This design was run with a modified .lib file in place of the original IHP SG13G2 PDK's. Gate delays, capacitances and power were changed (see the excerpt below), so these are not the results of the original IHP SG13G2. The PDK's .lef, .gds and wire RC files are unchanged.

[config.mk]
export PLATFORM = ihp-sg13g2
export DESIGN_NAME = obstacle_spawner_flat
export DESIGN_NICKNAME = d
export VERILOG_FILES = /design/src/rtl/obstacle_spawner_pkg.sv /design/src/rtl/obstacle_spawner_if.sv /design/src/rtl/obstacle_spawner_col_to_x.sv /design/src/rtl/obstacle_spawner.sv /design/src/flat_wrapper.sv
export SDC_FILE = /design/constraint.sdc
export NUM_CORES = 1
export LEC_CHECK = 0
export ABC_AREA = 1
export BUFFER_PORTS_ARGS = -buffer_cell sg13g2_buf_2
export CORE_ASPECT_RATIO = 1.2
export CORE_MARGIN = 22
export CORE_UTILIZATION = 60
export DETAILED_ROUTE_END_ITERATION = 10
export LIB_FILES = /design/modified/sg13g2_stdcell_typ_1p20V_25C.lib
export PLACE_DENSITY = 0.85
export SKIP_CTS_REPAIR_TIMING = 1
export SYNTH_ARGS = -nofsm -noshare
export SYNTH_HDL_FRONTEND = slang
export SYNTH_HIERARCHICAL = 1
export SYNTH_SLANG_ARGS = --single-unit
[constraint.sdc]
create_clock -name clk -period 1.3 [get_ports clk]
set_clock_uncertainty 0.2 [all_clocks]
set_input_delay 0.13 -clock clk [delete_from_list [all_inputs] [get_ports clk]]
set_output_delay 0.13 -clock clk [all_outputs]
set_load 0.02 [all_outputs]
[src/rtl/obstacle_spawner_pkg.sv]
// Shared game constants, FSM encodings and coordinate types.
// The drawing engine and the LFSR stage import the same definitions.
package obstacle_spawner_pkg;

   localparam int SCREEN_W  = 640;
   localparam int SCREEN_H  = 480;
   localparam int COL_PITCH = SCREEN_W / 16;

   localparam logic [2:0] ST_IDLE  = 3'd0;
   localparam logic [2:0] ST_LOAD  = 3'd1;
   localparam logic [2:0] ST_DRAW  = 3'd2;
   localparam logic [2:0] ST_HOLD  = 3'd3;
   localparam logic [2:0] ST_CLEAR = 3'd4;

   typedef logic [3:0] col_t;
   typedef logic [9:0] xcoord_t;
   typedef logic [8:0] ycoord_t;

endpackage

[src/rtl/obstacle_spawner_if.sv]
// Spawn request / drawing-engine handshake bundle.
// The master side is the environment, the slave side is the spawner.
interface obstacle_spawner_if;
   import obstacle_spawner_pkg::*;

   logic       spawn_req;
   col_t       rand_in;
   logic       draw_done;
   xcoord_t    load_x;
   ycoord_t    load_y;
   logic       draw_start;
   logic       busy;
   logic [7:0] spawn_count;

   modport master (
      output spawn_req, rand_in, draw_done,
      input  load_x, load_y, draw_start, busy, spawn_count
   );

   modport slave (
      input  spawn_req, rand_in, draw_done,
      output load_x, load_y, draw_start, busy, spawn_count
   );

endinterface

[src/rtl/obstacle_spawner_col_to_x.sv]
// Column index to pixel x: col*PITCH + OFFSET, purely combinational.
// The default 40-pixel pitch collapses to two shifts and adds.
module obstacle_spawner_col_to_x
   import obstacle_spawner_pkg::*;
#(
   parameter int PITCH  = 40,
   parameter int OFFSET = 4
) (
   input  col_t    col,
   output xcoord_t x
);

   xcoord_t col_w;
   assign col_w = {6'd0, col};

   generate
      if (PITCH == 40) begin : g_shift
         assign x = (col_w << 5) + (col_w << 3) + xcoord_t'(OFFSET);
      end else begin : g_mult
         assign x = xcoord_t'(int'(col) * PITCH + OFFSET);
      end
   endgenerate

endmodule

[src/rtl/obstacle_spawner.sv]
// Obstacle spawn controller: samples the LFSR column, drives the draw handshake,
// then drops load_x to zero so the LFSR advances for the next spawn.
module obstacle_spawner #(
   parameter int X_OFFSET    = 4,
   parameter int COL_PITCH   = obstacle_spawner_pkg::COL_PITCH,
   parameter int Y_START     = 0,
   parameter int HOLD_CYCLES = 2
) (
   input logic                clk,
   input logic                reset_n,
   obstacle_spawner_if.slave  bus
);
   import obstacle_spawner_pkg::*;

   logic [2:0] state, state_nxt;
   col_t       col, last_col, col_pick;
   logic [3:0] hold_cnt;
   logic       pending, last_valid;
   logic       start_spawn;
   xcoord_t    col_x, load_x;
   ycoord_t    load_y;
   logic       draw_start, busy;
   logic [7:0] spawn_count;

   assign bus.load_x      = load_x;
   assign bus.load_y      = load_y;
   assign bus.draw_start  = draw_start;
   assign bus.busy        = busy;
   assign bus.spawn_count = spawn_count;

   assign start_spawn = (state == ST_IDLE) && (bus.spawn_req || pending);

   // Never repeat the previous column back to back.
   assign col_pick = (last_valid && bus.rand_in == last_col) ? col_t'(bus.rand_in + 4'd1)
                                                             : bus.rand_in;

   obstacle_spawner_col_to_x #(
      .PITCH  (COL_PITCH),
      .OFFSET (X_OFFSET)
   ) u_col_to_x (
      .col (col),
      .x   (col_x)
   );

   always_comb begin
      state_nxt = state;
      case (state)
         ST_IDLE:  if (start_spawn) state_nxt = ST_LOAD;
         ST_LOAD:  state_nxt = ST_DRAW;
         ST_DRAW:  if (!draw_start && bus.draw_done) state_nxt = ST_HOLD;
         ST_HOLD:  if (hold_cnt == 4'd0) state_nxt = ST_CLEAR;
         ST_CLEAR: state_nxt = ST_IDLE;
         default:  state_nxt = ST_IDLE;
      endcase
   end

   always_ff @(posedge clk or negedge reset_n) begin
      if (!reset_n) begin
         state       <= ST_IDLE;
         col         <= '0;
         last_col    <= '0;
         last_valid  <= 1'b0;
         pending     <= 1'b0;
         hold_cnt    <= '0;
         load_x      <= '0;
         load_y      <= '0;
         draw_start  <= 1'b0;
         busy        <= 1'b0;
         spawn_count <= '0;
      end else begin
         state <= state_nxt;
         busy  <= (state_nxt != ST_IDLE);

         // A request in IDLE is consumed directly; only one can queue behind a spawn.
         if (state == ST_IDLE)
            pending <= 1'b0;
         else if (bus.spawn_req)
            pending <= 1'b1;

         case (state)
            ST_IDLE: begin
               if (start_spawn) col <= col_pick;
            end
            ST_LOAD: begin
               load_x     <= col_x;
               load_y     <= ycoord_t'(Y_START);
               draw_start <= 1'b1;
            end
            ST_DRAW: begin
               draw_start <= 1'b0;
               if (state_nxt == ST_HOLD) hold_cnt <= 4'(HOLD_CYCLES - 1);
            end
            ST_HOLD: begin
               if (hold_cnt != 4'd0) hold_cnt <= hold_cnt - 4'd1;
            end
            ST_CLEAR: begin
               load_x     <= '0;
               load_y     <= '0;
               last_col   <= col;
               last_valid <= 1'b1;
               if (spawn_count != 8'hFF) spawn_count <= spawn_count + 8'd1;
            end
            default: ;
         endcase
      end
   end

endmodule

[src/flat_wrapper.sv]
// flat-port wrapper written by rule: the top's interface ports become plain ports
module obstacle_spawner_flat import obstacle_spawner_pkg::*;
#(
   parameter int X_OFFSET    = 4,
   parameter int COL_PITCH   = obstacle_spawner_pkg::COL_PITCH,
   parameter int Y_START     = 0,
   parameter int HOLD_CYCLES = 2
)
  (clk, reset_n, bus_spawn_req, bus_rand_in, bus_draw_done, bus_load_x, bus_load_y, bus_draw_start, bus_busy, bus_spawn_count);
  obstacle_spawner_if bus_i ();
  input logic clk;
  input logic reset_n;
  input wire logic [$bits(bus_i.spawn_req)-1:0] bus_spawn_req;
  input wire logic [$bits(bus_i.rand_in)-1:0] bus_rand_in;
  input wire logic [$bits(bus_i.draw_done)-1:0] bus_draw_done;
  output wire logic [$bits(bus_i.load_x)-1:0] bus_load_x;
  output wire logic [$bits(bus_i.load_y)-1:0] bus_load_y;
  output wire logic [$bits(bus_i.draw_start)-1:0] bus_draw_start;
  output wire logic [$bits(bus_i.busy)-1:0] bus_busy;
  output wire logic [$bits(bus_i.spawn_count)-1:0] bus_spawn_count;
  assign bus_i.spawn_req = bus_spawn_req;
  assign bus_i.rand_in = bus_rand_in;
  assign bus_i.draw_done = bus_draw_done;
  assign bus_load_x = bus_i.load_x;
  assign bus_load_y = bus_i.load_y;
  assign bus_draw_start = bus_i.draw_start;
  assign bus_busy = bus_i.busy;
  assign bus_spawn_count = bus_i.spawn_count;
  obstacle_spawner #(.X_OFFSET(X_OFFSET), .COL_PITCH(COL_PITCH), .Y_START(Y_START), .HOLD_CYCLES(HOLD_CYCLES)) u_core (.clk(clk), .reset_n(reset_n), .bus(bus_i));
endmodule
[ihp-sg13g2_excerpts/config.mk]
# Excerpt of ihp-sg13g2/config.mk
# A value set with ?= is a default, which the design's own settings replace.
export DONT_USE_CELLS += \
sg13g2_lgcp_1 \
sg13g2_sighold \
sg13g2_slgcp_1 \
sg13g2_dfrbp_2
export CORE_MARGIN ?= 17.5
export PLACE_DENSITY ?= 0.65
export MIN_ROUTING_LAYER    ?= Metal2
export MAX_ROUTING_LAYER    ?= Metal5
[ihp-sg13g2_excerpts/tech.lef]
# Excerpt of ihp-sg13g2/lef/sg13g2_tech.lef
LAYER Metal2
  TYPE ROUTING ;
  DIRECTION VERTICAL ;
  PITCH 0.48 ;
  WIDTH 0.20 ;
END Metal2
LAYER Metal3
  TYPE ROUTING ;
  DIRECTION HORIZONTAL ;
  PITCH 0.42 ;
  WIDTH 0.20 ;
END Metal3
LAYER Metal4
  TYPE ROUTING ;
  DIRECTION VERTICAL ;
  PITCH 0.48 ;
  WIDTH 0.20 ;
END Metal4
LAYER Metal5
  TYPE ROUTING ;
  DIRECTION HORIZONTAL ;
  PITCH 0.42 ;
  WIDTH 0.20 ;
END Metal5
# Excerpt of ihp-sg13g2/lef/sg13g2_stdcell.lef
SITE CoreSite
  CLASS CORE ;
  SIZE 0.48 BY 3.78 ;
END CoreSite
[ihp-sg13g2_excerpts/setRC.tcl]
# Excerpt of ihp-sg13g2/setRC.tcl
# Resistance in kohm and capacitance in pF, per um of wire. Final timing uses extracted values instead.
set_layer_rc -layer Metal2 -resistance 2.53519E-03 -capacitance 1.69121E-04
set_layer_rc -layer Metal3 -resistance 1.54329E-03 -capacitance 1.82832E-04
set_layer_rc -layer Metal4 -resistance 6.31424E-04 -capacitance 1.66454E-04
set_layer_rc -layer Metal5 -resistance 6.84051E-04 -capacitance 8.57431E-05
set_wire_rc -signal -resistance 2.07259E-03 -capacitance 1.73072E-04
set_wire_rc -clock -resistance 2.48603E-03 -capacitance 1.44812E-04
[ihp-sg13g2_excerpts/modified/cells.lib]
/* Modified .lib (not the original IHP SG13G2 values) */
/* An excerpt, not the whole library; the values are the modified ones that the flow read. Cells:
   for some kinds of gate, the type with the most total area after synthesis of the first run. It
   also covers part of the worst setup path after layout of the first run. Some of that path's arcs
   have their delay table, with only the index points near the path's slews and loads. The other
   tables are samples, cut to their first index points. Everything else is left out. */
/* /design/modified/sg13g2_stdcell_typ_1p20V_25C.lib (modified) */
library (sg13g2_stdcell_typ_1p20V_25C) {
  delay_model : table_lookup;
  capacitive_load_unit (1,pf);
  leakage_power_unit : "1pW";
  time_unit : "1ns";
  voltage_unit : "1V";
  input_threshold_pct_fall : 50;
  input_threshold_pct_rise : 50;
  nom_voltage : 1.2;
  output_threshold_pct_fall : 50;
  output_threshold_pct_rise : 50;
  slew_lower_threshold_pct_fall : 20;
  slew_lower_threshold_pct_rise : 20;
  slew_upper_threshold_pct_fall : 80;
  slew_upper_threshold_pct_rise : 80;
  power_lut_template (POWER_7x7ds1) {
    variable_1 : input_transition_time;
    variable_2 : total_output_net_capacitance;
  }
  lu_table_template (TIMING_DELAY_7x7ds1) {
    variable_1 : input_net_transition;
    variable_2 : total_output_net_capacitance;
  }
  power_lut_template (passive_POWER_7x1ds1) {
    variable_1 : input_transition_time;
  }
  cell (sg13g2_a22oi_1) {
    area : 10.8486;
    cell_leakage_power : 155.529;
    pin (Y) {
      direction : "output";
      function : "!((A1*A2)+(B1*B2))";
      timing () {
        related_pin : "A1";
        timing_sense : negative_unate;
        timing_type : combinational;
        cell_rise (TIMING_DELAY_7x7ds1) {
          index_1 ("0.0186, 0.0966");
          index_2 ("0.001, 0.0234");
          values ( \
            "0.0275784, 0.0946305", \
            "0.0418343, 0.111617" \
          );
        }
      }
    }
    pin (A1) {
      direction : "input";
      capacitance : 0.0037864;
      rise_capacitance : 0.0037583;
      fall_capacitance : 0.00381451;
    }
    pin (A2) {
      direction : "input";
      capacitance : 0.00377674;
      rise_capacitance : 0.00383941;
      fall_capacitance : 0.00371408;
    }
    pin (B1) {
      direction : "input";
      capacitance : 0.0037062;
      rise_capacitance : 0.00387356;
      fall_capacitance : 0.00353885;
    }
    pin (B2) {
      direction : "input";
      capacitance : 0.00367878;
      rise_capacitance : 0.00375612;
      fall_capacitance : 0.00360144;
    }
  }
  cell (sg13g2_and3_1) {
    area : 12.7008;
    cell_leakage_power : 146.662;
    pin (X) {
      direction : "output";
      function : "(A*B*C)";
      timing () {
        related_pin : "A";
        timing_sense : positive_unate;
        timing_type : combinational;
        cell_rise (TIMING_DELAY_7x7ds1) {
          index_1 ("0.0186, 0.0966, 0.174");
          index_2 ("0.001, 0.0234, 0.039");
          values ( \
            "0.0755163, 0.139027, 0.175956", \
            "0.102228, 0.166167, 0.203338", \
            "0.121673, 0.186902, 0.224091" \
          );
        }
      }
    }
    pin (A) {
      direction : "input";
      capacitance : 0.00238358;
      rise_capacitance : 0.00237688;
      fall_capacitance : 0.00239026;
    }
    pin (B) {
      direction : "input";
      capacitance : 0.00236355;
      rise_capacitance : 0.00240314;
      fall_capacitance : 0.00232395;
    }
    pin (C) {
      direction : "input";
      capacitance : 0.00237113;
      rise_capacitance : 0.00242201;
      fall_capacitance : 0.00232025;
    }
  }
  cell (sg13g2_buf_1) {
    area : 7.2576;
    cell_leakage_power : 180.92;
    pin (X) {
      direction : "output";
      function : "A";
    }
    pin (A) {
      direction : "input";
      capacitance : 0.00235393;
      rise_capacitance : 0.00238444;
      fall_capacitance : 0.00232341;
    }
  }
  cell (sg13g2_buf_2) {
    area : 9.072;
    pin (X) {
      direction : "output";
      function : "A";
      timing () {
        related_pin : "A";
        timing_sense : positive_unate;
        timing_type : combinational;
        cell_fall (TIMING_DELAY_7x7ds1) {
          index_1 ("0.0186, 0.0966");
          index_2 ("0.001, 0.0468");
          values ( \
            "0.0354077, 0.0710894", \
            "0.0564506, 0.0928864" \
          );
        }
      }
    }
    pin (A) {
      direction : "input";
      capacitance : 0.00272403;
      rise_capacitance : 0.00276952;
      fall_capacitance : 0.00267854;
    }
  }
  cell (sg13g2_dfrbpq_1) {
    area : 48.9888;
    cell_leakage_power : 913.824;
    pin (Q) {
      direction : "output";
      function : "IQ";
      timing () {
        related_pin : "CLK";
        timing_sense : non_unate;
        timing_type : rising_edge;
        cell_rise (TIMING_DELAY_7x7ds1) {
          index_1 ("0.0186, 0.0966, 0.174");
          index_2 ("0.001, 0.0234");
          values ( \
            "0.126613, 0.17946", \
            "0.157045, 0.210359", \
            "0.177837, 0.231053" \
          );
        }
      }
    }
    pin (CLK) {
      direction : "input";
      capacitance : 0.00252041;
      rise_capacitance : 0.00270211;
      fall_capacitance : 0.00230842;
      internal_power () {
        rise_power (passive_POWER_7x1ds1) {
          index_1 ("0.0186, 0.0966");
          values ( \
            "0.0129248, 0.0124728" \
          );
        }
      }
    }
    pin (D) {
      direction : "input";
      capacitance : 0.00129185;
      rise_capacitance : 0.00128267;
      fall_capacitance : 0.00130105;
    }
    pin (RESET_B) {
      direction : "input";
      capacitance : 0.00462886;
      rise_capacitance : 0.0046379;
      fall_capacitance : 0.00462133;
    }
    ff (IQ,IQN) {
      clear : "RESET_B'";
      clocked_on : "CLK";
      next_state : "D";
    }
  }
  cell (sg13g2_inv_1) {
    area : 5.4432;
    cell_leakage_power : 65.5233;
    pin (Y) {
      direction : "output";
      function : "!(A)";
      internal_power () {
        related_pin : "A";
        rise_power (POWER_7x7ds1) {
          index_1 ("0.0186, 0.0966");
          index_2 ("0.001, 0.0234");
          values ( \
            "0.0018676, 0.00240161", \
            "0.00186704, 0.00210435" \
          );
        }
      }
    }
    pin (A) {
      direction : "input";
      capacitance : 0.00260938;
      rise_capacitance : 0.00265647;
      fall_capacitance : 0.0025623;
    }
  }
  cell (sg13g2_inv_2) {
    area : 7.2576;
    pin (Y) {
      direction : "output";
      function : "!(A)";
      timing () {
        related_pin : "A";
        timing_sense : negative_unate;
        timing_type : combinational;
        cell_rise (TIMING_DELAY_7x7ds1) {
          index_1 ("0.0186, 0.0966, 0.174");
          index_2 ("0.001, 0.0468");
          values ( \
            "0.0101926, 0.0480522", \
            "0.0191882, 0.0722281", \
            "0.0235561, 0.0912598" \
          );
        }
      }
    }
    pin (A) {
      direction : "input";
      capacitance : 0.00516414;
      rise_capacitance : 0.00525652;
      fall_capacitance : 0.00507175;
    }
  }
  cell (sg13g2_mux2_1) {
    area : 18.144;
    cell_leakage_power : 433.557;
    pin (X) {
      direction : "output";
      function : "(!S*A0)+(S*A1)";
      timing () {
        related_pin : "A0";
        timing_sense : positive_unate;
        timing_type : combinational;
        cell_rise (TIMING_DELAY_7x7ds1) {
          index_1 ("0.0186, 0.0966");
          index_2 ("0.001, 0.0234");
          values ( \
            "0.0513233, 0.0972002", \
            "0.0743939, 0.120487" \
          );
        }
      }
    }
    pin (A0) {
      direction : "input";
      capacitance : 0.00233566;
      rise_capacitance : 0.00237133;
      fall_capacitance : 0.00229999;
    }
    pin (A1) {
      direction : "input";
      capacitance : 0.00242307;
      rise_capacitance : 0.0024586;
      fall_capacitance : 0.00238755;
    }
    pin (S) {
      direction : "input";
      capacitance : 0.00424226;
      rise_capacitance : 0.00428114;
      fall_capacitance : 0.00420339;
    }
  }
  cell (sg13g2_nand2_1) {
    area : 7.2576;
    cell_leakage_power : 103.994;
    pin (Y) {
      direction : "output";
      function : "!(A*B)";
      timing () {
        related_pin : "A";
        timing_sense : negative_unate;
        timing_type : combinational;
        cell_fall (TIMING_DELAY_7x7ds1) {
          index_1 ("0.0186, 0.0966, 0.174");
          index_2 ("0.001, 0.0234, 0.039");
          values ( \
            "0.0238179, 0.0980722, 0.148428", \
            "0.0418156, 0.130823, 0.18184", \
            "0.0519604, 0.158946, 0.21345" \
          );
        }
      }
    }
    pin (A) {
      direction : "input";
      capacitance : 0.00323224;
      rise_capacitance : 0.00327896;
      fall_capacitance : 0.00318553;
    }
    pin (B) {
      direction : "input";
      capacitance : 0.00333549;
      rise_capacitance : 0.00346755;
      fall_capacitance : 0.00320342;
    }
  }
  cell (sg13g2_nor2_1) {
    area : 7.2576;
    cell_leakage_power : 81.265;
    pin (Y) {
      direction : "output";
      function : "!(A+B)";
      timing () {
        related_pin : "A";
        timing_sense : negative_unate;
        timing_type : combinational;
        cell_rise (TIMING_DELAY_7x7ds1) {
          index_1 ("0.0186, 0.0966");
          index_2 ("0.001, 0.0234");
          values ( \
            "0.0281051, 0.115854", \
            "0.0439591, 0.136707" \
          );
        }
      }
      internal_power () {
        related_pin : "B";
        rise_power (POWER_7x7ds1) {
          index_1 ("0.0186, 0.0966");
          index_2 ("0.001, 0.0234");
          values ( \
            "0.00206115, 0.00244667", \
            "0.00198418, 0.00221294" \
          );
        }
      }
    }
    pin (A) {
      direction : "input";
      capacitance : 0.00249336;
      rise_capacitance : 0.00246999;
      fall_capacitance : 0.00251673;
    }
    pin (B) {
      direction : "input";
      capacitance : 0.00239363;
      rise_capacitance : 0.00245407;
      fall_capacitance : 0.00233318;
    }
  }
  cell (sg13g2_o21ai_1) {
    area : 9.072;
    cell_leakage_power : 132.972;
    pin (Y) {
      direction : "output";
      function : "!((A1+A2)*B1)";
      timing () {
        related_pin : "A2";
        timing_sense : negative_unate;
        timing_type : combinational;
        cell_rise (TIMING_DELAY_7x7ds1) {
          index_1 ("0.0186, 0.0966");
          index_2 ("0.001, 0.0234");
          values ( \
            "0.0309964, 0.114673", \
            "0.0465856, 0.133556" \
          );
        }
      }
    }
    pin (A1) {
      direction : "input";
      capacitance : 0.00397843;
      rise_capacitance : 0.00408773;
      fall_capacitance : 0.00386913;
    }
    pin (A2) {
      direction : "input";
      capacitance : 0.00394191;
      rise_capacitance : 0.0041625;
      fall_capacitance : 0.00372132;
    }
    pin (B1) {
      direction : "input";
      capacitance : 0.00378736;
      rise_capacitance : 0.00389355;
      fall_capacitance : 0.00368118;
    }
  }
  cell (sg13g2_tielo) {
    area : 7.2576;
    cell_leakage_power : 70.5746;
    pin (L_LO) {
      direction : "output";
      function : "0";
    }
  }
  cell (sg13g2_xnor2_1) {
    area : 14.5152;
    cell_leakage_power : 255.145;
    pin (Y) {
      direction : "output";
      function : "!(A^B)";
      timing () {
        related_pin : "A";
        timing_sense : non_unate;
        timing_type : combinational;
        cell_rise (TIMING_DELAY_7x7ds1) {
          index_1 ("0.0186, 0.0966, 0.174");
          index_2 ("0.001, 0.0234");
          values ( \
            "0.0478686, 0.164045", \
            "0.0721053, 0.192353", \
            "0.0871615, 0.216803" \
          );
        }
      }
    }
    pin (A) {
      direction : "input";
      capacitance : 0.00657749;
      rise_capacitance : 0.00661633;
      fall_capacitance : 0.00653866;
    }
    pin (B) {
      direction : "input";
      capacitance : 0.00595332;
      rise_capacitance : 0.00597824;
      fall_capacitance : 0.0059284;
    }
  }
}
Results with the modified .lib:
=== Yosys cells after proc, flatten, opt, wreduce, memory -nomap -nowiden ===
Cells that the tools add are included.

* Add/subtract/negate cells: 5
* Eq/ne operators: 9
* Mux-type cells: 12
* Reduce and logical (&&, ||, !) cells: 16

{| class="wikitable"
|+ Operator list
! operator !! number
|-
| $pmux 10 s2 || 1
|-
| $mux 4 || 3
|-
| $pmux 3 s4 || 1
|-
| $add 10x3->10 const B || 1
|-
| $add 9x7->10 || 1
|-
| $eq 3x2->1 const B || 3
|-
| $mux 3 || 3
|-
| $add 8x1->8 const B || 1
|-
| $ne 8x8->1 const B || 1
|-
| $pmux 4 s2 || 1
|-
| $reduce_bool 2->1 || 4
|-
| $add 4x1->4 const B || 1
|-
| $eq 4x4->1 || 1
|-
| $logic_not 4->1 || 1
|-
| $ne 2x1->1 const B || 2
|-
| $reduce_and 2->1 || 2
|-
| $reduce_bool 4->1 || 1
|-
| $sub 4x1->4 const B || 1
|-
| $eq 3x1->1 const B || 1
|-
| $eq 3x3->1 const B || 1
|-
| $logic_and 1x1->1 || 3
|-
| $logic_not 3->1 || 1
|-
| $reduce_and 3->1 || 1
|-
| $reduce_bool 3->1 || 1
|-
| 4 further kinds || 5
|}

* Bits of input ports: 8
* Output and inout port bits: 29
* Bits in registers: 37

=== Depth between registers and ports, before layout ===
Gate-level depths: netlist of the first run.

* Word-level depth: 7
* Gate-level depth with buffers: 10
* Mapped depth without buffers: 10

=== Hierarchy ===
The synthesis of the first run kept the hierarchy.

{| class="wikitable"
|+ Modules (own cells, without submodules)
! module !! seq. area each (µm²) !! cells each !! area each (µm²) !! instances
|-
| obstacle_spawner || 1,812.6 || 195 || 3,107.6 || 1
|-
| obstacle_spawner_col_to_x || 0.0 || 29 || 252.2 || 1
|}

=== Worst setup path after synthesis of the first run ===
OpenSTA, ideal clock, no wires.

* Kind: register to register
* From: reg u_core.spawn_count[1] (netlist: u_core/bus.spawn_count[1])
* To: reg u_core.spawn_count[3] (netlist: u_core/bus.spawn_count[3])
* Buffers on the path: 0
* Stages on the path, launching flop included: 9
* Slack: 0.411 ns
* Library setup time: 0.092 ns
* Clock period less this slack: 0.889 ns
* Arrival time: 0.596 ns
* Cell sequence: dfrbpq_1 -> nand2_2 -> nor3_2 -> nand2_1 -> nor2b_2 -> a21oi_2 -> nand2_1 -> xor2_1 -> inv_1

* Word-level cells in the longest chain between the ends: 2

{| class="wikitable"
|+ Ends and longest elaborated chain
! what !! line !! RTL
|-
| start, declared || obstacle_spawner.sv:23 || <nowiki>logic [7:0] spawn_count;</nowiki>
|-
| start signal, assigned || obstacle_spawner.sv:101 || <nowiki>if (spawn_count != 8'hFF) spawn_count <= spawn_count + 8'd1;</nowiki>
|-
| parallel branches: the longest is 2 deep, another holds $add 8x1->8 || - ||
|}

Parallel ways; which one is timed is not known.
A chain may end at the register's enable or synchronous reset.

=== Worst setup path after layout of the first run ===
* From: in bus_rand_in[0]
* To: reg u_core.col[3]

* Word-level cells in the longest chain between the ends: 3

{| class="wikitable"
|+ Ends and longest elaborated chain
! what !! line !! RTL
|-
| start, declared || flat_wrapper.sv:14 || <nowiki>input wire logic [$bits(bus_i.rand_in)-1:0] bus_rand_in;</nowiki>
|-
| parallel branches: the longest is 2 deep, another holds $add 4x1->4 || - ||
|-
| $mux 4 * || obstacle_spawner.sv:34 || <nowiki>assign col_pick = (last_valid && bus.rand_in == last_col) ? col_t'(bus.rand_in + 4'd1)</nowiki>
|-
| end signal, assigned || obstacle_spawner.sv:82 || <nowiki>if (start_spawn) col <= col_pick;</nowiki>
|-
| end, declared || obstacle_spawner.sv:16 || <nowiki>col_t col, last_col, col_pick;</nowiki>
|}

Mark *: on every way between the ends.

=== Use of the excerpt's cells after synthesis of the first run ===
{| class="wikitable"
|+ Instances and area
! cell !! number !! area (µm²)
|-
| dfrbpq_1 || 37 || 1,812.6
|-
| inv_1 || 47 || 255.8
|-
| nor2_1 || 30 || 217.7
|-
| a22oi_1 || 12 || 130.2
|-
| buf_1 || 16 || 116.1
|-
| nand2_1 || 14 || 101.6
|-
| o21ai_1 || 8 || 72.6
|-
| xnor2_1 || 4 || 58.1
|-
| inv_2 || 3 || 21.8
|-
| mux2_1 || 1 || 18.1
|-
| tielo || 2 || 14.5
|-
| and3_1 || 1 || 12.7
|-
| buf_2 || 1 || 9.1
|-
| types not in the excerpt (16) || 48 || 518.9
|-
| total || 224 || 3,359.8
|}

=== Worst setup path after layout of the first run, arc by arc ===
Extracted parasitics: loads include the wires, and delays are computed at the effective capacitance, not at the whole load.

* Kind: input to register
* Input arrival: 0.1300 ns

{| class="wikitable"
|+ Arcs
! cell !! pins !! edges !! wire delay to the input (ns) !! input transition (ns) !! fanout !! load capacitance (pF) !! cell delay (ns) !! output arrival (ns)
|-
| dlygate4sd3_1 || A to X || fall to fall || 0.0000 || 0.0001 || 1 || 0.0046 || 0.2095 || 0.3395
|-
| buf_2 || A to X || fall to fall || 0.0000 || 0.0239 || 3 || 0.0170 || 0.0492 || 0.3888
|-
| inv_2 || A to Y || fall to rise || 0.0000 || 0.0220 || 3 || 0.0133 || 0.0209 || 0.4098
|-
| nor2_1 || B to Y || rise to fall || 0.0001 || 0.0192 || 1 || 0.0038 || 0.0192 || 0.4291
|-
| nor2_1 || A to Y || fall to rise || 0.0000 || 0.0198 || 1 || 0.0040 || 0.0401 || 0.4692
|-
| nand2_1 || A to Y || rise to fall || 0.0000 || 0.0332 || 1 || 0.0078 || 0.0507 || 0.5198
|-
| nor3_2 || C to Y || fall to rise || 0.0001 || 0.0447 || 3 || 0.0191 || 0.0916 || 0.6115
|-
| nand2_1 || A to Y || rise to fall || 0.0004 || 0.1013 || 2 || 0.0108 || 0.0816 || 0.6935
|-
| nor4_1 || D to Y || fall to rise || 0.0001 || 0.0654 || 1 || 0.0031 || 0.0742 || 0.7679
|-
| dlygate4sd3_1 || A to X || rise to rise || 0.0000 || 0.0782 || 1 || 0.0066 || 0.2295 || 0.9974
|-
| nor2_1 || B to Y || rise to fall || 0.0001 || 0.0274 || 1 || 0.0086 || 0.0287 || 1.0262
|-
| o21ai_1 || A2 to Y || fall to rise || 0.0001 || 0.0278 || 1 || 0.0021 || 0.0371 || 1.0634
|}

* Arrival time: 1.0634 ns
* Required time: 1.1253 ns
* Slack: 0.0618 ns

Results with the modified .lib:
==> metrics.yaml, run 1 <==
outcome: "finished with violations"
violations: "hold timing"
fin_crit_sh_pct: 95.2
slew_viol_final: 0
cts_buffer_depth: 2
cts_tree: "done"
htreeDepth: 3
maxCapViolCount: 0
fin_crit_ns: 1.24
synth_comb_area_leader: "simple AND/OR/NAND/NOR gates"
critical-path-top-delay-family: "buffers and inverters"
ys_ff_latch: 37
highest_layer: "Metal4"
vdd_ir_drop_max_mv: 10.5
fanout_violations: 0
grt_start_max_net_pins: 9
rsz0062_at_grt: "no"
area_growth_pct: 14.7
synthXorXnorAreaFrac_pct: 3.02
finalHoldViolations: 1
port_buffers: 27
nWellTaps: 0
p_int_mw: 3.16
syn-cell-area_um2: 3360
crit_path_end_kind: "flop"
die_h_um: 126
synth_area_per_cell_um2: 15.0
route.vias.total: 1461
worst_slew_pin_slew_ns: 0.159
cp-start-kind: "primary input"
setup_tns_ns: 0
drt_first_pass_iters: 4
hpwl_um: 4170
place_congestion: 0.510
synth_top_area_share_pct: 53.9
diodes: 0
dieArea_um2: 14100
ys_seq_area_share_pct: 53.9
hold_class: "flop to flop"
cpPeakStageDelay_ns: 0.23
yosys.area.top_type: "dfrbpq_1"
avgRoutedWirePerCell_um: 20.5
ys.flop_type: "dfrbpq_1"
drive_gt1_share_pct: 20.4
grt_overflow_total: 0
final_nets: 277
p_leak_nw: 155
finalSetupViolations: 0
worstPathMaxFanout: 3
cts_root_buf: "buf_4"
die_w_um: 112
yosysWarnings: 5
p_per_area_nw_per_um2: 1120
comb_power_share_pct: 26.5
sw_frac_of_total_pct: 26.9
floorplan.initialDensity_pct: 62.1
viasPerCell: 5.41
seqPwrFrac_pct: 62.9
path_clk_slew_ns: 0.02
synthTopCellsByArea: "dfrbpq_1 (54%), inv_1 (7.6%), nor2_1 (6.5%), a22oi_1 (3.9%), a21oi_1 (3.8%)"
cp_cell_sequence: "dlygate4sd3_1 -> buf_2 -> inv_2 -> nor2_1 -> nor2_1 -> nand2_1 -> nor3_2 -> nand2_1 -> nor4_1 -> dlygate4sd3_1 -> nor2_1 -> o21ai_1"
synth_compound_area_share_pct: 11.1
drt_first_iter_violations: 80
crit_top_cell: "nor2_1"
grt_pass1_vias: 1387
drc: 0
netlist_instances: 224
arrival_ns: 1.06
metal2_length_um: 3220
whs_ns: -0.00331
cts_sinks: 37
clkPwrFrac_pct: 10.6
routed_wirelength_um: 5550
core-area_um2: 5410
numCtsBuffers: 9
antenna_found_initial: 0
ioPinCount: 37
setup.worst_path.class: "primary input to flop"
grt_pass1_wl_um: 8260
synth.mux.area_fraction_pct: 0.540
fill_cells: 272
clock_latency_ns: 0.12
synth-simple-area-share_pct: 18.4
fin_util_pct: 71.3
slew_headroom_pct: 93.7
fmax_mhz: 808
slowest_stage: "dlygate4sd3_1"
cp.required_ns: 1.13
r2r_setup_slack_ns: 0.17
wl_metal4_um: 151
yosys-top-cells-count: "inv_1 (47), dfrbpq_1 (37), nor2_1 (30)"
switchingPower_mw: 1.16
synth_most_common_cell: "inv_1"
routed-wl-metal3_um: 2180
fp-row-count: 21
track_usage_pct: 5.47
yosys.cell_types.count: 29
ant_nets: 0
worst-path-buf-inv: 4
## layout by cell type (no fill, tap or decap), types with 4 or more instances in the layout
cell type	count
inv_1	50
dfrbpq_1	37
nor2_1	30
buf_2	27
nand2_1	14
a21oi_1	14
a22oi_1	12
tielo	11
buf_4	9
buf_1	9
o21ai_1	8
dlygate4sd3_1	6
nor3_1	6
nor2_2	4
nor3_2	4
xnor2_1	4
## stage by stage
step | hold slack (ns) | instance area [um^2] | cells | power [mW] | worst slack, ns
global placement | -0.0106 | 3610 | 252 | 3.83 | 0.408
global route | 0.00888 | 3860 | 270 | 4.55 | 0.00687
CTS | -0.0618 | 3760 | 264 | 4.34 | 0.375
detailed placement | -0.00983 | 3610 | 252 | 3.88 | 0.366
finish | -0.00331 | 3860 | 270 | 4.32 | 0.0618
floorplan | -0.0207 | 3430 | 233 | 3.54 | 0.411
## state kept, by name, summed over array words and instances (netlist names)
register,flops
u_core/bus.spawn_count,8
u_core/state,3
u_core/bus.load_x,10
u_core/bus.draw_start,1
u_core/pending,1
u_core/bus.busy,1
u_core/col,4
u_core/last_col,4
u_core/hold_cnt,4
u_core/last_valid,1
## routing by layer
| layer | up-vias | global-route usage [%] |
|---|---|---|
| Metal5 | - | 0 |
| Metal4 | 0 | 0.103 |
| Metal3 | 35 | 7.79 |
| Metal2 | 638 | 14.9 |
| Metal1 | 788 | - |
## power by group through the flow
stage               logic, mW  clock network (mW)  registers [mW]
finish                   1.14               0.457            2.72
global placement         1.10                   0            2.73
detailed placement       1.14                   0            2.74
floorplan               0.738                   0            2.80
global route             1.28               0.508            2.77
CTS                      1.15               0.472            2.73
## layout make-up
class,count,area [um^2],share of cell area (%)
Sequential cell,37,1810,47.0
Multi-Input combinational cell,116,1110,28.8
Timing Repair Buffer,42,408,10.6
Inverter,51,288,7.48
Clock buffer,9,131,3.39
Tie cell,12,87.1,2.26
Clock inverter,3,16.3,0.424
## path summary, 6_finish.rpt
path                                                 from                               endpoint  depth (start not counted)
hold reg to reg            u_core/hold_cnt[3]$_DFFE_PN0P_              u_core/state[2]$_DFF_PN0_                          1
setup / recovery                           bus_rand_in[0]              u_core/col[3]$_DFFE_PN0P_                         12
max in group asynchronous                         reset_n         u_core/last_col[0]$_DFFE_PN0P_                          4
hold / removal             u_core/hold_cnt[3]$_DFFE_PN0P_              u_core/state[2]$_DFF_PN0_                          1
min in group asynchronous                         reset_n  u_core/bus.spawn_count[4]$_DFFE_PN0P_                          2
setup reg to reg           u_core/last_col[1]$_DFFE_PN0P_              u_core/col[3]$_DFFE_PN0P_                          9
## worst reg2reg max path: cells and delay by family (launching register included)
kind / cells / stage delay, ns
flops: 1 / 0.15
buf+inv: 2 / 0.26
simple gates: 5 / 0.33
compound gates: 2 / 0.09
## logic make-up after synthesis
logic type,after synthesis
and+or+nand+nor,71
buffers and inverters,68
AOI/OAI and AO/OA,37
DFF,37
xor gates and xnor gates,7
other,3
muxes,1
Note: power is estimated with default switching activity, not from simulation.
==> run 2, diff against run 1 <==
--- a/config.mk
+++ b/config.mk
@@ -7,12 +7,14 @@
 export LEC_CHECK = 0
 export ABC_AREA = 1
 export BUFFER_PORTS_ARGS = -buffer_cell sg13g2_buf_2
+export CELL_PAD_IN_SITES_DETAIL_PLACEMENT = 1
+export CELL_PAD_IN_SITES_GLOBAL_PLACEMENT = 2
 export CORE_ASPECT_RATIO = 1.2
 export CORE_MARGIN = 22
-export CORE_UTILIZATION = 60
+export CORE_UTILIZATION = 38
 export DETAILED_ROUTE_END_ITERATION = 10
 export LIB_FILES = /design/modified/sg13g2_stdcell_typ_1p20V_25C.lib
-export PLACE_DENSITY = 0.85
+export PLACE_DENSITY = 0.84
 export SKIP_CTS_REPAIR_TIMING = 1
 export SYNTH_ARGS = -nofsm -noshare
 export SYNTH_HDL_FRONTEND = slang
Results with the modified .lib:
==> run 2 against run 1 <==
The flow still finishes with violations (hold timing). Sequential share of layout area did not move. Critical path depth unchanged. Largest cell class unchanged. Critical endpoint unchanged. Clock-buffer cell count stayed put. Total power grew 0.59%. Clock power is 3% higher. First-iteration DRC count shrank 34%. Via count fell by 2.8%. Register-to-register slack gained 0.08 ns. Cell count stayed put.
==> metrics.yaml, run 2 (synthesized netlist as in run 1, its figures left out) <==
outcome: "finished with violations"
violations: "hold timing"
finalHoldViolations: 1  # unchanged
finalSetupViolations: 0  # unchanged
finalNonFillerCells: 270  # unchanged
die_h_um: 147  # +17%
arrival_ns: 1.01  # -0.05 ns
maxCapViolCount: 0  # unchanged
core-area_um2: 8720  # +61%
rsz0062_at_grt: "no"
cp.required_ns: 1.13  # about the same
diodes: 0  # unchanged
whs_ns: -0.00631  # -0.00299 ns
dpl.cell_count: 252  # unchanged
area_growth_pct: 14.7  # unchanged
drc: 0  # unchanged
seqPwrFrac_pct: 62.7  # -0.2 points
grt_pass1_wl_um: 9320  # +13%
fmax_mhz: 847  # +4.9%
htreeDepth: 3  # unchanged
clock_latency_ns: 0.12  # about the same
reg_top3: "u_core/bus.load_x (10), u_core/bus.spawn_count (8)"
dieArea_um2: 19100  # +35%
nWellTaps: 0  # unchanged
cts_buffer_depth: 2  # unchanged
hold_class: "flop to flop"
cts_tree: "done"
p_int_mw: 3.16  # about the same
rr_startpoint: "u_core/last_col[0]$_DFFE_PN0P_"
path_clk_slew_ns: 0.02  # about the same
dpl-instance-area_um2: 3610  # unchanged
track_usage_pct: 4.52  # -0.95 points
port_buffers: 27  # unchanged
design_area_um2: 3860  # unchanged
slowest_stage: "dlygate4sd3_1"
setup_slack_ns: 0.120  # +0.0582 ns
p_leak_nw: 370  # +140%
cp_cell_sequence: "dlygate4sd3_1 -> buf_2 -> inv_2 -> nor2_1 -> nor2_1 -> nand2_1 -> nor3_2 -> nand2_1 -> nor4_1 -> dlygate4sd3_1 -> nor2_1 -> o21ai_1"
viasPerCell: 5.26  # -2.8%
fin_crit_sh_pct: 90.8  # -4.5 points
fanout_violations: 0  # unchanged
largest_reg_flops: 10  # unchanged
worstHoldStart: "u_core/hold_cnt[3]$_DFFE_PN0P_"
worst_slew_pin_slew_ns: 0.173  # +0.0143 ns
crit_top_cell: "nor2_1"
sw_frac_of_total_pct: 27.4  # +0.49 points
fin_crit_ns: 1.18  # -0.0582 ns
switchingPower_mw: 1.19  # +2.4%
comb_power_share_pct: 26.6  # about the same
ioPinCount: 37  # unchanged
grt_start_max_net_pins: 9  # unchanged
antenna_found_initial: 0  # unchanged
ant_nets: 0  # unchanged
cpPeakStageDelay_ns: 0.22  # about the same
clkPwrFrac_pct: 10.8  # +0.2 points
final_nets: 277  # unchanged
grt_overflow_total: 0  # unchanged
cp-start-kind: "primary input"
place_congestion: 0.496  # -2.8%
drive_gt1_share_pct: 20.4  # unchanged
drt_first_pass_iters: 4  # unchanged
regMostFlops: "u_core/bus.load_x"
crit_path_end_kind: "flop"
pre_cts_ws_ns: 0.386  # +0.0194 ns
route.vias.total: 1420  # -2.8%
die_w_um: 130  # +16%
cp-startpoint: "bus_rand_in[0]"
routed_wirelength_um: 5910  # +6.5%
layout_commonest_cell: "inv_1"
slew_headroom_pct: 93.1  # -0.57 points
vdd_ir_drop_max_mv: 4.89  # -54%
p_per_area_nw_per_um2: 1130  # +0.59%
cts_sinks: 37  # unchanged
drt_first_iter_violations: 53  # -34%
grt_pass1_vias: 1476  # +6.4%
avgRoutedWirePerCell_um: 21.9  # +6.5%
final_cell_mix: "inv_1 (50), dfrbpq_1 (37), nor2_1 (30)"
worstPathMaxFanout: 3  # unchanged
setup_tns_ns: 0  # unchanged
hpwl_um: 4680  # +12%
floorplan.initialDensity_pct: 38.5  # -24 points
numCtsBuffers: 9  # unchanged
setup.worst_path.class: "primary input to flop"
cts_root_buf: "buf_4"
slew_viol_final: 0  # unchanged
fp-row-count: 27  # +29%
==> run 2: cell counts in the layout (fill, tap and decap cells not counted) <==
No cell type changed its count.
==> run 2: layout make-up <==
| cell class | instances | area (um^2) |
|---|---|---|
| clock buffer | 9 | 131 |
| fill | 639 | 4860 |
| clock inverter | 3 | 16.3 |
| inverter | 51 | 288 |
| sequential | 37 | 1810 |
| multi-input combinational | 116 | 1110 |
| timing repair buffer | 42 | 408 |
| tie | 12 | 87.1 |
==> run 2: worst max-delay path: cells and delay by family <==
| family | cells | cell delay, ns |
|---|---|---|
| buf+inv | 4 | 0.50 |
| compound gates | 1 | 0.04 |
| simple gates | 7 | 0.34 |
==> run 2: path summary, 6_finish.rpt <==
| kind | endpoint | slack (ns) | cells past startpoint |
|---|---|---|---|
| worst max-delay path | u_core/col[3]$_DFFE_PN0P_ | 0.12 | 12 |
| worst min register to register | u_core/state[2]$_DFF_PN0_ | -0.006 | 1 |
| worst min-delay path | u_core/state[2]$_DFF_PN0_ | -0.006 | 1 |
| max in group asynchronous | u_core/bus.draw_start$_DFFE_PN0P_ | 0.48 | 4 |
| min in group asynchronous | u_core/state[1]$_DFF_PN0_ | 0.15 | 2 |
| worst max register to register | u_core/col[3]$_DFFE_PN0P_ | 0.25 | 9 |
==> run 2: power groups by stage <==
stage	Sequential (mW)	Clock, mW	Combinational, mW
after global routing	2.77	0.533	1.31
final	2.72	0.469	1.16
after detailed placement	2.75	0	1.16
after CTS	2.74	0.485	1.17
after floorplan	2.80	0	0.738
after global placement	2.74	0	1.15
==> run 2: routing by layer <==
metal | global-route usage, % | up-vias | wire (um)
Metal4 | 0 | 0 | 25
Metal3 | 6.66 | 4 | 2560
Metal5 | 0 | - | 0
Metal2 | 12.2 | 626 | 3330
Metal1 | - | 790 | -
==> run 2: per-stage QoR <==
stage	utilization [%]	power [mW]
after floorplan	-	3.54
after global placement	41.4	3.89
after detailed placement	41.4	3.91
after CTS	43.1	4.39
after global routing	44.2	4.61
final	44.2	4.35
==> run 3, diff against run 2 <==
--- a/config.mk
+++ b/config.mk
@@ -10,12 +10,14 @@
 export CELL_PAD_IN_SITES_DETAIL_PLACEMENT = 1
 export CELL_PAD_IN_SITES_GLOBAL_PLACEMENT = 2
 export CORE_ASPECT_RATIO = 1.2
-export CORE_MARGIN = 22
+export CORE_MARGIN = 20
 export CORE_UTILIZATION = 38
+export CTS_BUF_LIST = sg13g2_buf_16
 export DETAILED_ROUTE_END_ITERATION = 10
 export LIB_FILES = /design/modified/sg13g2_stdcell_typ_1p20V_25C.lib
 export PLACE_DENSITY = 0.84
 export SKIP_CTS_REPAIR_TIMING = 1
+export SLEW_MARGIN = 20
 export SYNTH_ARGS = -nofsm -noshare
 export SYNTH_HDL_FRONTEND = slang
 export SYNTH_HIERARCHICAL = 1
Results with the modified .lib:
==> run 3 against run 2 <==
The flow still finishes with violations (hold timing). Critical path type unchanged. Largest power group unchanged. Hold slack better by 0.0048 ns. Non-clock buffer count is 3 lower. Critical path depth is 5 lower. Highest routed layer is now Metal3. Die area is 5.7% lower. Routed wire length is 1.7% lower. Total power is 17% higher. Cell count is 1.1% lower. Design area is 5.9% higher.
==> metrics.yaml, run 3 (synthesized netlist as in run 1, its figures left out) <==
area_growth_pct: 21.5
fmax_mhz: 1100  # +29%
avgRoutedWirePerCell_um: 21.8  # -0.60%
diodes: 0  # unchanged
final_cell_mix: "inv_1 (50), dfrbpq_1 (37), nor2_1 (30)"
route.vias.total: 1385  # -2.5%
core-area_um2: 8400  # -3.7%
whs_ns: -0.00146  # +0.00485 ns
cp.required_ns: 1.08  # -0.05 ns
fp-row-count: 26  # -3.7%
drt_first_pass_iters: 4  # unchanged
worstPathMaxFanout: 8  # +5
grt_overflow_total: 0  # unchanged
drive_gt1_share_pct: 20.6  # +0.23 points
slew_headroom_pct: 93.7  # +0.58 points
antenna_found_initial: 0  # unchanged
p_leak_nw: 343  # -7.4%
dieArea_um2: 18000  # -5.7%
r2r-end: "u_core/hold_cnt[2]$_DFFE_PN0P_"
sw_frac_of_total_pct: 25.7  # -1.7 points
final_nets: 274  # -1.1%
track_usage_pct: 4.72  # +0.20 points
floorplan.initialDensity_pct: 40.0  # +1.5 points
viasPerCell: 5.19  # -1.4%
wl_metal4_um: 0  # -100%
die_h_um: 143  # -2.7%
outcome: "finished with violations"
maxCapViolCount: 0  # unchanged
vdd_ir_drop_max_mv: 7.70  # +58%
worst-path-buf-inv: 3  # -1
hold_class: "primary input to flop"
clkPwrFrac_pct: 23.4  # +13 points
seqPwrFrac_pct: 53.9  # -8.8 points
cp-startpoint: "bus_spawn_req"
cts_root_buf: "buf_16"
crit_top_cell: "nor2_1"
die_w_um: 126  # -3.1%
cpPeakStageDelay_ns: 0.21  # about the same
nWellTaps: 0  # unchanged
place_congestion: 0.486  # -2.0%
p_int_mw: 3.76  # +19%
fin_crit_sh_pct: 70.2  # -21 points
regMostFlops: "u_core/bus.load_x"
numCtsBuffers: 9  # unchanged
crit_path_end: "u_core/bus.busy$_DFF_PN0_"
pre_cts_ws_ns: 0.390  # +0.00429 ns
path_clk_slew_ns: 0.01  # about the same
cts_sinks: 37  # unchanged
metal2_length_um: 3330  # -0.15%
cp_cell_sequence: "dlygate4sd3_1 -> buf_2 -> nor2_1 -> nand2b_1 -> inv_1 -> nor2_1 -> nand3_1"
finalHoldViolations: 1  # unchanged
p_per_area_nw_per_um2: 1240  # +10%
design_area_um2: 4080  # +5.9%
grt_pass1_vias: 1493  # +1.2%
rr_worst_depth: 9  # unchanged
cp.depth: 7  # -5
finalNonFillerCells: 267  # -1.1%
critical-path-top-delay-family: "buffers and inverters"
grt_pass1_wl_um: 9260  # -0.61%
grt_start_max_net_pins: 9  # unchanged
reg_top3: "u_core/bus.load_x (10), u_core/bus.spawn_count (8)"
drt_first_iter_violations: 66  # +25%
rsz0062_at_grt: "no"
slowest_stage: "dlygate4sd3_1"
largest_reg_flops: 10  # unchanged
comb_power_share_pct: 22.7  # -3.9 points
dpl.cell_count: 252  # unchanged
routed_wirelength_um: 5810  # -1.7%
r2r_setup_slack_ns: 0.39  # +0.14 ns
violations: "hold timing"
fin_crit_ns: 0.912  # -0.268 ns
crit_path_end_kind: "flop"
cts_tree: "done"
arrival_ns: 0.70  # -0.31 ns
clock_latency_ns: 0.09  # -0.03 ns
fanout_violations: 0  # unchanged
ant_nets: 0  # unchanged
cp-start-kind: "primary input"
htreeDepth: 3  # unchanged
drc: 0  # unchanged
setup.worst_path.class: "primary input to flop"
rr_startpoint: "u_core/state[0]$_DFF_PN0_"
setup_tns_ns: 0  # unchanged
dpl-instance-area_um2: 3610  # unchanged
layout_commonest_cell: "inv_1"
finalSetupViolations: 0  # unchanged
setup_slack_ns: 0.388  # +0.268 ns
worst_slew_pin_slew_ns: 0.159  # -0.0144 ns
port_buffers: 27  # unchanged
cts_buffer_depth: 2  # unchanged
routed-wl-metal3_um: 2480  # -2.8%
slew_viol_final: 0  # unchanged
hpwl_um: 4520  # -3.4%
ioPinCount: 37  # unchanged
switchingPower_mw: 1.30  # +9.5%
[run 3: per-layer routing]
metal	vias up	global-route usage [%]	part of all wire (%)
Metal5	-	0	0
Metal1	785	-	-
Metal3	0	7.24	43
Metal2	600	12.3	57
Metal4	0	0	0
[run 3: worst register-to-register path: cells and delay by family (launching register included)]
family | cells | stage delay, ns
and+or+nand+nor | 3 | 0.22
AOI/OAI and AO/OA | 3 | 0.12
DFF | 1 | 0.16
buffers and inverters | 3 | 0.12
[run 3: how the worst min path moves through the flow]
stage,startpoint,endpoint,cells after the start
floorplan,u_core/hold_cnt[3]$_DFFE_PN0P_,u_core/state[2]$_DFF_PN0_,1
global placement,u_core/hold_cnt[3]$_DFFE_PN0P_,u_core/state[2]$_DFF_PN0_,1
detailed placement,u_core/hold_cnt[3]$_DFFE_PN0P_,u_core/state[2]$_DFF_PN0_,1
CTS,reset_n,u_core/bus.spawn_count[3]$_DFFE_PN0P_,1
global route,bus_rand_in[3],u_core/col[3]$_DFFE_PN0P_,4
finish,bus_rand_in[3],u_core/col[3]$_DFFE_PN0P_,4
[run 3: metrics by stage]
stage	hold slack [ns]	util, %	power [mW]
finish	-0.00146	48.6	5.07
global route	0.00367	48.6	5.35
CTS	-0.0455	48.1	5.12
detailed placement	-0.0104	43.0	3.90
global placement	-0.0164	43.0	3.88
floorplan	-0.0207	-	3.54
[run 3: layout make-up]
class	count	area [um^2]
Multi-Input combinational cell	116	1110
Fill cell	589	4310
Clock buffer	9	408
Sequential cell	37	1810
Timing Repair Buffer	39	359
Inverter	51	288
Clock inverter	3	16.3
Tie cell	12	87.1
[run 3: power groups by stage]
stage          registers (mW)  clock network [mW]  logic, mW
6_report                 2.73                1.19       1.15
5_1_grt                  2.78                1.25       1.32
4_1_cts                  2.74                1.21       1.17
3_5_place_dp             2.74                   0       1.16
3_3_place_gp             2.73                   0       1.14
2_1_floorplan            2.80                   0      0.738
